===== src/rtl/multi_mode_mac_dsp_if.sv =====
// Operand/result bundle for multi_mode_mac_dsp.
// The master drives operations in and the slave returns results.
interface multi_mode_mac_dsp_if #(
  parameter int N     = 16,
  parameter int M     = 16,
  parameter int ACC_W = 40
);
  logic             start;
  logic [1:0]       mode;
  logic             acc_en;
  logic             acc_clr;
  logic [N-1:0]     aa;
  logic [M-1:0]     bb;
  logic [N+M-1:0]   out;
  logic             out_valid;
  logic [ACC_W-1:0] acc_out;
  logic             out_err;
  logic             acc_ovf;

  modport master (
    output start, mode, acc_en, acc_clr, aa, bb,
    input  out, out_valid, acc_out, out_err, acc_ovf
  );

  modport slave (
    input  start, mode, acc_en, acc_clr, aa, bb,
    output out, out_valid, acc_out, out_err, acc_ovf
  );
endinterface


===== src/rtl/multi_mode_mac_dsp.sv =====
// Multi-mode unsigned MAC: one full-width product, or 2/4 packed narrow-lane products,
// with an optional accumulator and a sticky wrap flag.
module multi_mode_mac_dsp #(
  parameter int N     = 16,
  parameter int M     = 16,
  parameter int PIPES = 1,
  parameter int ACC_W = 40
) (
  input  logic                 clk,
  input  logic                 rst_n,
  multi_mode_mac_dsp_if.slave  bus
);
  localparam int PW = N + M;

  typedef struct packed {
    logic         valid;
    logic [1:0]   mode;
    logic         en;
    logic         clr;
    logic [N-1:0] a;
    logic [M-1:0] b;
  } stage_t;

  // Entry 0 is the input register; entries 1..PIPES are the extra delay stages.
  // Each operation carries its own mode/en/clr so mode changes never disturb in-flight ops.
  stage_t stg_reg [0:PIPES];
  stage_t last_stg;

  always_ff @(posedge clk or negedge rst_n) begin
    if (!rst_n) begin
      for (int i = 0; i <= PIPES; i++) stg_reg[i] <= '0;
    end else begin
      stg_reg[0].valid <= bus.start;
      if (bus.start) begin
        stg_reg[0].mode <= bus.mode;
        stg_reg[0].en   <= bus.acc_en;
        stg_reg[0].clr  <= bus.acc_clr;
        stg_reg[0].a    <= bus.aa;
        stg_reg[0].b    <= bus.bb;
      end
      for (int i = 1; i <= PIPES; i++) stg_reg[i] <= stg_reg[i-1];
    end
  end

  assign last_stg = stg_reg[PIPES];

  // Every lane product is zero-extended to its full output field, so nothing truncates.
  logic [PW-1:0]   prod1;
  logic [PW/2-1:0] prod2 [2];
  logic [PW/4-1:0] prod4 [4];
  logic [PW-1:0]   pack2;
  logic [PW-1:0]   pack4;

  assign prod1 = {{M{1'b0}}, last_stg.a} * {{N{1'b0}}, last_stg.b};

  genvar gi;
  generate
    for (gi = 0; gi < 2; gi++) begin : g_lane2
      assign prod2[gi] = {{(M/2){1'b0}}, last_stg.a[gi*(N/2) +: N/2]}
                       * {{(N/2){1'b0}}, last_stg.b[gi*(M/2) +: M/2]};
      assign pack2[gi*(PW/2) +: PW/2] = prod2[gi];
    end
    for (gi = 0; gi < 4; gi++) begin : g_lane4
      assign prod4[gi] = {{(M/4){1'b0}}, last_stg.a[gi*(N/4) +: N/4]}
                       * {{(N/4){1'b0}}, last_stg.b[gi*(M/4) +: M/4]};
      assign pack4[gi*(PW/4) +: PW/4] = prod4[gi];
    end
  endgenerate

  logic [ACC_W-1:0] sum2;
  logic [ACC_W-1:0] sum4;
  logic [PW-1:0]    res_out;
  logic [ACC_W-1:0] res_sum;
  logic [ACC_W:0]   acc_add;
  logic [ACC_W-1:0] acc_reg;
  logic [PW-1:0]    out_reg;
  logic             out_valid_reg;
  logic             err_reg;
  logic             ovf_reg;

  always_comb begin
    sum2 = '0;
    sum4 = '0;
    for (int k = 0; k < 2; k++) sum2 = sum2 + ACC_W'(prod2[k]);
    for (int k = 0; k < 4; k++) sum4 = sum4 + ACC_W'(prod4[k]);
    res_out = '0;
    res_sum = '0;
    case (last_stg.mode)
      2'd0: begin res_out = prod1; res_sum = ACC_W'(prod1); end
      2'd1: begin res_out = pack2; res_sum = sum2; end
      2'd2: begin res_out = pack4; res_sum = sum4; end
      default: begin res_out = '0; res_sum = '0; end
    endcase
    acc_add = {1'b0, acc_reg} + {1'b0, res_sum};
  end

  // Output stage is fully registered, so even PIPES=0 has no input-to-output path.
  always_ff @(posedge clk or negedge rst_n) begin
    if (!rst_n) begin
      out_reg       <= '0;
      out_valid_reg <= 1'b0;
      acc_reg       <= '0;
      err_reg       <= 1'b0;
      ovf_reg       <= 1'b0;
    end else begin
      out_valid_reg <= last_stg.valid;
      if (last_stg.valid) begin
        out_reg <= res_out;
        err_reg <= (last_stg.mode == 2'd3);
        if (last_stg.mode != 2'd3) begin
          if (last_stg.clr) begin
            acc_reg <= last_stg.en ? res_sum : '0;
            ovf_reg <= 1'b0;
          end else if (last_stg.en) begin
            acc_reg <= acc_add[ACC_W-1:0];
            if (acc_add[ACC_W]) ovf_reg <= 1'b1;
          end
        end
      end
    end
  end

  assign bus.out       = out_reg;
  assign bus.out_valid = out_valid_reg;
  assign bus.acc_out   = acc_reg;
  assign bus.out_err   = err_reg;
  assign bus.acc_ovf   = ovf_reg;
endmodule


===== src/flat_wrapper.sv =====
// flat-port wrapper written by rule: the top's interface ports become plain ports
module multi_mode_mac_dsp_flat 
#(
  parameter int N     = 16,
  parameter int M     = 16,
  parameter int PIPES = 1,
  parameter int ACC_W = 40
)
  (clk, rst_n, bus_start, bus_mode, bus_acc_en, bus_acc_clr, bus_aa, bus_bb, bus_out, bus_out_valid, bus_acc_out, bus_out_err, bus_acc_ovf);
  multi_mode_mac_dsp_if #(.N(N), .M(M), .ACC_W(ACC_W)) bus_i ();
  input  logic clk;
  input  logic rst_n;
  input wire logic [$bits(bus_i.start)-1:0] bus_start;
  input wire logic [$bits(bus_i.mode)-1:0] bus_mode;
  input wire logic [$bits(bus_i.acc_en)-1:0] bus_acc_en;
  input wire logic [$bits(bus_i.acc_clr)-1:0] bus_acc_clr;
  input wire logic [$bits(bus_i.aa)-1:0] bus_aa;
  input wire logic [$bits(bus_i.bb)-1:0] bus_bb;
  output wire logic [$bits(bus_i.out)-1:0] bus_out;
  output wire logic [$bits(bus_i.out_valid)-1:0] bus_out_valid;
  output wire logic [$bits(bus_i.acc_out)-1:0] bus_acc_out;
  output wire logic [$bits(bus_i.out_err)-1:0] bus_out_err;
  output wire logic [$bits(bus_i.acc_ovf)-1:0] bus_acc_ovf;
  assign bus_i.start = bus_start;
  assign bus_i.mode = bus_mode;
  assign bus_i.acc_en = bus_acc_en;
  assign bus_i.acc_clr = bus_acc_clr;
  assign bus_i.aa = bus_aa;
  assign bus_i.bb = bus_bb;
  assign bus_out = bus_i.out;
  assign bus_out_valid = bus_i.out_valid;
  assign bus_acc_out = bus_i.acc_out;
  assign bus_out_err = bus_i.out_err;
  assign bus_acc_ovf = bus_i.acc_ovf;
  multi_mode_mac_dsp #(.N(N), .M(M), .PIPES(PIPES), .ACC_W(ACC_W)) u_core (.clk(clk), .rst_n(rst_n), .bus(bus_i));
endmodule

===== config.mk =====
export PLATFORM = asap7
export DESIGN_NAME = multi_mode_mac_dsp_flat
export DESIGN_NICKNAME = d
export VERILOG_FILES = /design/src/rtl/multi_mode_mac_dsp_if.sv /design/src/rtl/multi_mode_mac_dsp.sv /design/src/flat_wrapper.sv
export SDC_FILE = /design/constraint.sdc
export NUM_CORES = 1
export LEC_CHECK = 0
export ABC_AREA = 1
export BUFFER_PORTS_ARGS = -buffer_cell BUFx4_ASAP7_75t_R
export CAP_MARGIN = 20
export CORE_MARGIN = 1
export CORE_UTILIZATION = 40
export CORNER = BC
export CTS_CLUSTER_DIAMETER = 40
export DETAILED_ROUTE_END_ITERATION = 16
export GPL_TIMING_DRIVEN = 0
export MAX_ROUTING_LAYER = M5
export SYNTH_ARGS = -nofsm -noshare
export SYNTH_HDL_FRONTEND = slang
export SYNTH_SLANG_ARGS = --single-unit
export TNS_END_PERCENT = 10

===== constraint.sdc =====
# times in ps, capacitances in fF
create_clock -name clk -period 779 [get_ports clk]
set_input_delay 77.9 -clock clk [delete_from_list [all_inputs] [get_ports clk]]
set_output_delay 77.9 -clock clk [all_outputs]
set_load 1 [all_outputs]

==> flow_summary.rst, run 1 <==
.. list-table::
   :header-rows: 1

   * - Metric
     - Value
   * - Number of flip-flops in the largest register
     - 40
   * - Number of synthesis warnings
     - 1
   * - Commonest cells after routing, fill and taps aside
     - INVx1_ASAP7_75t_R, NOR2x1_ASAP7_75t_R, FAx1_ASAP7_75t_R
   * - Avg Inst Size Synth
     - 0.113 µm²
   * - Post-Synthesis Cell Area
     - 338 µm²
   * - GP Congestion
     - 0.711
   * - Number of cells in the design after placement
     - 3527
   * - Register bit count reported by yosys
     - 149
   * - Period minus WS final
     - 832 ps
   * - Number of global-route vias before repair
     - 22000
   * - Final WL
     - 8120 µm
   * - CP startpoint kind
     - register
   * - Total number of placement rows
     - 107
   * - Worst reg2reg path endpoint
     - u_core.bus.acc_out[28]
   * - Max Freq
     - 1200 MHz
   * - Pin count of the biggest net entering global routing
     - 62
   * - Fraction of the mapped netlist area in adder cells
     - 0.170
   * - Number of pins with negative max-slew slack in the final report
     - 0
   * - TritonCTS clock tree
     - built
   * - Clock latency at the later pin of the worst-skew pair
     - 67 ps
   * - Number of port buffers
     - 113
   * - Max_slew headroom
     - 0.479
   * - Starting utilization of the core area
     - 0.403
   * - Cell with the largest stage delay on the worst path
     - FAx1_ASAP7_75t_R
   * - Total clock sinks
     - 149
   * - Most frequent standard cell in the layout excluding fill and tap cells
     - INVx1_ASAP7_75t_R
   * - Footprint of the multi-input gates
     - 240 µm²
   * - Drt drc
     - 0
   * - Global-route wire length before repair
     - 12500 µm
   * - Number of cells traversed by the worst register-to-register path
     - 41
   * - Run status
     - finished, violations left
   * - Kind of cell adding the most delay to the critical path
     - adder cells
   * - Largest family of logic cells by synthesized area
     - simple AND/OR/NAND/NOR gates
   * - Number of iterations in the first detailed-routing pass
     - 4
   * - Area added between synthesis and finish
     - 12.4%
   * - Post-route core utilization
     - 0.453
   * - Portion of the clock cycle consumed by the worst path in the final layout
     - 1.07
   * - Worst hold start
     - bus_start
   * - Antenna Violating Nets Remaining
     - 0
   * - Total number of vias
     - 24000
   * - Most Frequent Cell on Critical Path
     - FAx1_ASAP7_75t_R
   * - Count of cells along the worst hold path
     - 1
   * - Worst hold path type
     - in2reg
   * - Terminating pin of the worst hold path
     - u_core.stg_reg[73]
   * - Setup slack of the most critical reg-to-reg path
     - -53 ps
   * - Die area
     - 965 µm²
   * - Fillers
     - 4624
   * - Layout Cell Area excl Fill
     - 380 µm²
   * - Sequential share of the synthesized area
     - 0.167
   * - Sequential cell area
     - 56.5 µm²
   * - Average wire per cell in the routed design
     - 2.24 µm
   * - # setup viols final
     - 30
   * - Complex-gate fraction of the synthesized area
     - 0.188
   * - Standard cell area after detailed placement
     - 365 µm²
   * - Startpoint-to-endpoint class of the critical path
     - reg2reg
   * - Number of design-rule violations left by the first detailed-router iteration
     - 488
   * - Measured slew at the worst slew-check pin
     - 167 ps
   * - Required arrival time at the worst endpoint
     - 833 ps
   * - Non-filler instance count after layout
     - 3630
   * - Worst clock skew on the final layout
     - 9.68 ps
   * - Core area
     - 838 µm²
   * - Horiz. Die Dim
     - 31.1 µm
   * - Source of the worst register-to-register timing path
     - u_core.last_stg[5]
   * - Number of nets in the final layout
     - 3656
   * - Depth of the CTS H-tree
     - 4
   * - Worst EP arrival
     - 887 ps
   * - XOR/XNOR Fraction of Synth Area
     - 0.107
   * - Number of buffers inserted during clock tree synthesis
     - 17
   * - Largest buffer count on any clock path
     - 2
   * - Total routing resource utilization after global routing
     - 0.136
   * - Endpoint kind of the worst setup timing path
     - register
   * - Post-route worst setup slack
     - -53.3 ps
   * - Sum of buffers and inverters on the critical path
     - 12
   * - Worst-path clk slew
     - 11 ps
   * - Per-cell via count in the routed design
     - 6.60
   * - Number of hold-repair buffers added at the cts stage
     - 0
   * - Peak fanout along the critical path
     - 3
   * - Number of max-capacitance violations reported
     - 0
   * - I/O pin count
     - 114
   * - Vert. Die Dim
     - 31.1 µm
   * - Share of post-route cells with drive strength above 1
     - 0.253
   * - Final HPWL from detailed placement
     - 7090 µm
   * - CP peak stage delay
     - 51 ps
   * - Unrepaired setup endpoints after global routing
     - yes
   * - Global-route congestion overflow total
     - 0
   * - Share of synthesized cell area in and, or, nand and nor gates
     - 0.242
   * - Failing checks
     - setup timing
   * - Buffer type at the clock tree root
     - BUFx8_ASAP7_75t_R
   * - Number of hold-slack violations in the final timing report
     - 0
   * - Diodes inserted
     - 0
   * - Number of different library cells in the post-synthesis netlist
     - 40
   * - Synthesized instance count
     - 2996
synthesized netlist by cell type (all sizes together):
library cell,n,area (µm²)
AO22,12,1.57
NOR3,7,1.12
OAI22,1,0.146
NAND2,223,20.3
OAI21,132,15.4
AO221,8,1.17
NOR2,453,40.3
OR4,7,0.714
AOI221,6,1.22
AO32,21,2.45
AND2,115,10.1
OR2,19,1.66
AND3,37,3.24
XNOR2,28,4.51
MAJ,23,3.02
AOI22,33,4.81
OA211,5,0.583
OA22,7,1.02
OA21,73,7.45
INV,768,33.7
XOR2,198,31.8
NAND3,24,3.98
AOI21,134,15.6
TIEHI,1,0.0437
FA,267,54.5
BUF,108,8.75
DFFASRHQN,149,56.5
AND4,1,0.102
AO21,136,11.9
routing by layer:
layer  routed length (µm)  up-vias  GRT usage  share of wire
M6                      0        0          -              0
M7                      0        -          -              0
M5                    126        0     0.0146          0.016
M3                   4190     1151      0.222           0.52
M2                   3140    13800      0.250           0.39
M1                      -     8945          -              -
M4                    665      105     0.0190          0.082
worst max path at each step:
stage / startpoint / to / slack [ps] / cells after the start
floorplan: u_core.last_stg[20] / u_core.bus.acc_out[38] / -26 / 41
global placement: u_core.last_stg[12] / u_core.bus.acc_out[38] / -137 / 33
detailed placement: u_core.last_stg[12] / u_core.bus.acc_out[38] / -138 / 33
CTS: u_core.last_stg[20] / u_core.bus.acc_out[38] / -56 / 41
global route: u_core.last_stg[5] / u_core.bus.acc_out[28] / -79 / 41
finish: u_core.last_stg[5] / u_core.bus.acc_out[28] / -53 / 41
layout make-up:
| class | count | share of cell area |
|---|---|---|
| flip-flops and latches | 149 | 0.149 |
| tie cells | 149 | 0.0172 |
| clock buffers | 21 | 0.0152 |
| clock inverters | 10 | 0.00238 |
| multi-input cells | 1970 | 0.632 |
| well taps | 268 | 0.0206 |
| plain buffers | 108 | 0.0261 |
| inverters | 768 | 0.0891 |
| repair buffers | 187 | 0.0491 |
per-stage QoR:
stage	worst slack [ps]	hold slack, ps	setup TNS (ps)
5_1_grt	-79.4	13.1	-1922
2_1_floorplan	-25.6	30.8	-193
4_1_cts	-56.2	3.67	-1242
3_3_place_gp	-137	35.6	-3229
6_report	-53.3	15.2	-1104
3_5_place_dp	-138	35.0	-3272
timing repair:
item	in CTS	in global routing
setup buffers	63	9
setup endpoints to repair	34	31
pin swaps	73	17
resized for setup	36	9
kinds of logic after synthesis:
kind of cell    after synthesis
compound gates              568
xor+xnor                    226
fa+ha+maj                   290
buf+inv                     876
flops                       149
other cells                   1
simple gates                886
Power of run 1 is left out: the tool's default activity adds up to more than one toggle a clock period on the data nets, which glitch-free logic cannot reach.
==> run 2, diff against run 1 <==
- REMOVE_ABC_BUFFERS: default -> 1
==> run 2 against run 1 <==
The flow still finishes with violations (setup timing). Hold slack improved by 9.5 ps. Worst setup slack better by 9.4 ps. Core utilization grew 0.41 points. Global-route usage down 0.18 points. Critical path depth did not move. Flip-flop and latch count is the same. Cell area is 0.90% higher. Clock skew decreased by 1.6 ps. First-iteration DRC count fell by 16%. Final cell count hardly changed.
==> flow_summary.rst, run 2 (synthesis gave the netlist of run 1 again) <==
.. list-table::
   :header-rows: 1

   * - Metric
     - Value
   * - Final TNS setup
     - -662 ps
   * - I/O pin count
     - 114
   * - Number of hold-slack violations in the final timing report
     - 0
   * - Depth of the CTS H-tree
     - 4
   * - Vert. Die Dim
     - 31.1 µm
   * - Number of design-rule violations left by the first detailed-router iteration
     - 409
   * - Largest buffer count on any clock path
     - 2
   * - Final HPWL from detailed placement
     - 6330 µm
   * - Clock latency at the later pin of the worst-skew pair
     - 67 ps
   * - Commonest cells after routing, fill and taps aside
     - INVx1_ASAP7_75t_R, NOR2x1_ASAP7_75t_R, FAx1_ASAP7_75t_R
   * - Worst clock skew on the final layout
     - 8.06 ps
   * - DR WL M4
     - 760 µm
   * - Peak fanout along the critical path
     - 15
   * - Worst EP arrival
     - 870 ps
   * - Number of nets in the final layout
     - 3658
   * - Worst-path clk slew
     - 11 ps
   * - Startpoint-to-endpoint class of the critical path
     - reg2reg
   * - Buffer type at the clock tree root
     - BUFx8_ASAP7_75t_R
   * - Drt drc
     - 0
   * - GP Congestion
     - 0.656
   * - # setup viols final
     - 26
   * - CP peak stage delay
     - 50 ps
   * - Unrepaired setup endpoints after global routing
     - yes
   * - TritonCTS clock tree
     - built
   * - Number of global-route vias before repair
     - 22100
   * - Max Freq
     - 1220 MHz
   * - Final WL
     - 8060 µm
   * - Number of port buffers
     - 113
   * - Max_slew headroom
     - 0.341
   * - Post-route worst setup slack
     - -43.8 ps
   * - Average wire per cell in the routed design
     - 2.22 µm
   * - Number of max-capacitance violations reported
     - 0
   * - Worst-case setup slack after placement
     - -203 ps
   * - Number of buffers inserted during clock tree synthesis
     - 17
   * - Die area
     - 965 µm²
   * - Area added between synthesis and finish
     - 13.5%
   * - Pin count of the biggest net entering global routing
     - 74
   * - Endpoint kind of the worst setup timing path
     - register
   * - Total number of vias
     - 24200
   * - Core area
     - 838 µm²
   * - Horiz. Die Dim
     - 31.1 µm
   * - Number of iterations in the first detailed-routing pass
     - 4
   * - Worst hold path type
     - in2async
   * - Failing checks
     - setup timing
   * - Cell with the largest stage delay on the worst path
     - DFFASRHQNx1_ASAP7_75t_R
   * - Diodes inserted
     - 0
   * - Portion of the clock cycle consumed by the worst path in the final layout
     - 1.06
   * - Non-filler instance count after layout
     - 3633
   * - Total number of placement rows
     - 107
   * - Most frequent standard cell in the layout excluding fill and tap cells
     - INVx1_ASAP7_75t_R
   * - Global-route congestion overflow total
     - 0
   * - Total routing resource utilization after global routing
     - 0.134
   * - Number of pins with negative max-slew slack in the final report
     - 0
   * - Run status
     - finished, violations left
   * - Global-route wire length before repair
     - 12400 µm
   * - Number of cells traversed by the worst register-to-register path
     - 41
   * - Number of cells in the design after placement
     - 3425
   * - Measured slew at the worst slew-check pin
     - 211 ps
   * - Period minus WS final
     - 823 ps
   * - Required arrival time at the worst endpoint
     - 826 ps
   * - Per-cell via count in the routed design
     - 6.65
   * - Number of flip-flops in the largest register
     - 40
   * - WL M3
     - 4080 µm
   * - CP startpoint kind
     - register
   * - Starting utilization of the core area
     - 0.403
   * - Share of post-route cells with drive strength above 1
     - 0.257
   * - Number of hold-repair buffers added at the cts stage
     - 0
   * - Total clock sinks
     - 149
   * - Wire length on M2
     - 3130 µm
   * - Antenna Violating Nets Remaining
     - 0
[run 2: cell count changes in the layout (fill, tap and decap cells not counted), sizes merged]
cell     previous run  this run
BUF               316       317
INV               778       779
CKINVDC             0         1
[run 2: metal layers]
metal | global-route usage | share of wire
M7 | - | 0
M6 | - | 0
M5 | 0.0116 | 0.010
M4 | 0.0267 | 0.094
M3 | 0.214 | 0.51
M2 | 0.248 | 0.39
[run 2: worst max-delay path: cells and delay by family, from the launching register on]
| family | cells | cell delay, ps |
|---|---|---|
| simple gates | 14 | 201 |
| buf+inv | 12 | 176 |
| xor+xnor | 6 | 167 |
| fa+ha+maj | 5 | 140 |
| compound gates | 4 | 55 |
| flops | 1 | 50 |
[run 2: what timing repair did]
item	4_1_cts	5_1_grt
gates cloned	0	0
endpoints found under the setup margin	40	31
setup buffers	161	15
pin swaps	63	62
resized for setup	35	22
[run 2: worst paths after layout]
check,start,slack [ps],endpoint
worst max-delay path,u_core.last_stg[22],-44,u_core.bus.acc_out[32]
worst min-delay path,rst_n,25,u_core.bus.acc_out[23]
worst max register to register,u_core.last_stg[22],-44,u_core.bus.acc_out[32]
worst min register to register,u_core.stg_reg[49],30,u_core.last_stg[12]
max in group asynchronous,rst_n,655,u_core.stg_reg[40]
min in group clk,bus_bb[7],28,u_core.stg_reg[44]
[run 2: cell type report]
type / instances / area, µm²
multi-input cells: 1970 / 240
inverters: 768 / 33.9
clock inverters: 12 / 1.37
well taps: 268 / 7.81
repair buffers: 297 / 31.2
clock buffers: 20 / 5.63
tie cells: 149 / 6.52
fillers: 4584 / 455
flip-flops and latches: 149 / 56.5
[run 2: per-stage QoR]
step	cell area, µm²	hold slack [ps]	utilization
2_1_floorplan	335	30.8	-
3_3_place_gp	355	31.1	0.424
3_5_place_dp	357	31.6	0.426
4_1_cts	381	16.5	0.455
5_1_grt	383	21.6	0.457
6_report	383	24.7	0.457
Power of run 2 is left out for the same reason.
==> run 3, diff against run 2 <==
- GPL_TIMING_DRIVEN: 0 -> default
==> run 3 against run 2 <==
The run still ends with setup timing unresolved. Maximum frequency increased by 4.1%. Hold slack improved by 0.28 ps. Critical path depth is 2 lower. Register-to-register slack better by 33 ps. Sequential share of layout area decreased by 0.13 points. Flip-flop and latch count stayed put. Non-clock buffer count grew 71. First-iteration DRC count grew 30%. Worst setup slack gained 33 ps. Clock-buffer cell count stayed put. Largest cell class unchanged. Global-route usage down 0.16 points. Final cell count grew 1.9%.
==> flow_summary.rst, run 3 (synthesis gave the netlist of run 1 again) <==
.. list-table::
   :header-rows: 1

   * - Metric
     - Value
   * - Horiz. Die Dim
     - 31.1 µm
   * - Startpoint-to-endpoint class of the critical path
     - reg2reg
   * - Largest buffer count on any clock path
     - 2
   * - Final WL
     - 7950 µm
   * - Number of iterations in the first detailed-routing pass
     - 6
   * - Diodes inserted
     - 0
   * - I/O pin count
     - 114
   * - Layout Cell Area excl Fill
     - 387 µm²
   * - # setup viols final
     - 18
   * - Number of design-rule violations left by the first detailed-router iteration
     - 531
   * - Worst EP arrival
     - 837 ps
   * - Number of hold-repair buffers added at the cts stage
     - 0
   * - Failing checks
     - setup timing
   * - Buffer type at the clock tree root
     - BUFx8_ASAP7_75t_R
   * - Drt drc
     - 0
   * - Die area
     - 965 µm²
   * - Final HPWL from detailed placement
     - 6850 µm
   * - Max Freq
     - 1270 MHz
   * - Share of post-route cells with drive strength above 1
     - 0.264
   * - Standard cell area after detailed placement
     - 376 µm²
   * - Total routing resource utilization after global routing
     - 0.133
   * - Footprint of the multi-input gates
     - 239 µm²
   * - Peak fanout along the critical path
     - 14
   * - Fillers
     - 4591
   * - CP startpoint kind
     - register
   * - TritonCTS clock tree
     - built
   * - Number of global-route vias before repair
     - 22500
   * - Total clock sinks
     - 149
   * - Worst-case setup slack after placement
     - -66.2 ps
   * - GP Congestion
     - 0.678
   * - Per-cell via count in the routed design
     - 6.56
   * - Number of nets in the final layout
     - 3729
   * - Portion of the clock cycle consumed by the worst path in the final layout
     - 1.01
   * - Number of pins with negative max-slew slack in the final report
     - 0
   * - Final TNS setup
     - -96.5 ps
   * - Sequential cell area
     - 56.5 µm²
   * - Global-route congestion overflow total
     - 0
   * - Measured slew at the worst slew-check pin
     - 227 ps
   * - Pin count of the biggest net entering global routing
     - 74
   * - Number of hold-slack violations in the final timing report
     - 0
   * - Starting utilization of the core area
     - 0.403
   * - Max_slew headroom
     - 0.290
   * - Area added between synthesis and finish
     - 14.5%
   * - Number of max-capacitance violations reported
     - 0
   * - Core area
     - 838 µm²
   * - Run status
     - finished, violations left
   * - Depth of the CTS H-tree
     - 4
   * - Period minus WS final
     - 790 ps
   * - Setup slack of the most critical reg-to-reg path
     - -11 ps
   * - CP peak stage delay
     - 62 ps
   * - Worst clock skew on the final layout
     - 14.1 ps
   * - Unrepaired setup endpoints after global routing
     - yes
   * - Worst hold path type
     - in2reg
   * - Total number of placement rows
     - 107
   * - Number of port buffers
     - 113
   * - Cell with the largest stage delay on the worst path
     - FAx1_ASAP7_75t_R
   * - Average wire per cell in the routed design
     - 2.15 µm
   * - Most Frequent Cell on Critical Path
     - FAx1_ASAP7_75t_R
   * - Total number of vias
     - 24300
   * - Number of buffers inserted during clock tree synthesis
     - 17
   * - Clock latency at the later pin of the worst-skew pair
     - 70 ps
   * - Global-route wire length before repair
     - 12300 µm
   * - Antenna Violating Nets Remaining
     - 0
   * - Post-route worst setup slack
     - -11.1 ps
   * - Number of flip-flops in the largest register
     - 40
   * - Commonest cells after routing, fill and taps aside
     - INVx1_ASAP7_75t_R, NOR2x1_ASAP7_75t_R, FAx1_ASAP7_75t_R
   * - Vert. Die Dim
     - 31.1 µm
   * - Most frequent standard cell in the layout excluding fill and tap cells
     - INVx1_ASAP7_75t_R
   * - Worst-path clk slew
     - 12 ps
   * - Required arrival time at the worst endpoint
     - 826 ps
   * - Endpoint kind of the worst setup timing path
     - register
-- run 3: what timing repair did --
action                                  4_1_cts  5_1_grt
endpoints found under the setup margin       31       28
setup buffers                                18       14
gates resized for setup                      14       10
pin swaps                                    45       55
-- run 3: stage by stage --
stage,utilization,cells,hold slack (ps)
2_1_floorplan,-,3036,30.8
3_3_place_gp,0.448,3641,30.9
3_5_place_dp,0.448,3641,31.1
4_1_cts,0.460,3690,17.0
5_1_grt,0.461,3703,20.4
6_report,0.461,3703,25.0
-- run 3: layout make-up --
type	count	area share
tie	149	0.0169
clock inverter	11	0.00377
inverter	768	0.0874
multi-input combinational	1970	0.619
clock buffer	20	0.0155
timing repair buffer	368	0.0912
sequential	149	0.146
tap	268	0.0202
-- run 3: critical path: cells and delay by family (launching register included) --
family	cells	cell delay, ps
AOI/OAI and AO/OA	10	160
DFF	1	53
xor gates and xnor gates	2	60
and+or+nand+nor	12	158
buffers and inverters	8	101
adders and majority gates	7	225
-- run 3: per-layer routing --
metal,track usage,part of all wire,wire length (µm)
M7,-,0,0
M6,-,0,0
M5,0.0162,0.018,142
M4,0.0205,0.080,636
M3,0.211,0.51,4030
M2,0.247,0.39,3140
-- run 3: path summary, 6_finish.rpt --
kind / start / to / depth (start not counted)
max: u_core.last_stg[28] / u_core.bus.acc_out[38] / 39
min: bus_mode[1] / u_core.stg_reg[72] / 2
max reg2reg: u_core.last_stg[28] / u_core.bus.acc_out[38] / 39
min reg2reg: u_core.stg_reg[65] / u_core.last_stg[28] / 1
max in group asynchronous: rst_n / u_core.stg_reg[55] / 2
min in group asynchronous: rst_n / u_core.bus.acc_out[31] / 1
Power of run 3 is left out for the same reason.
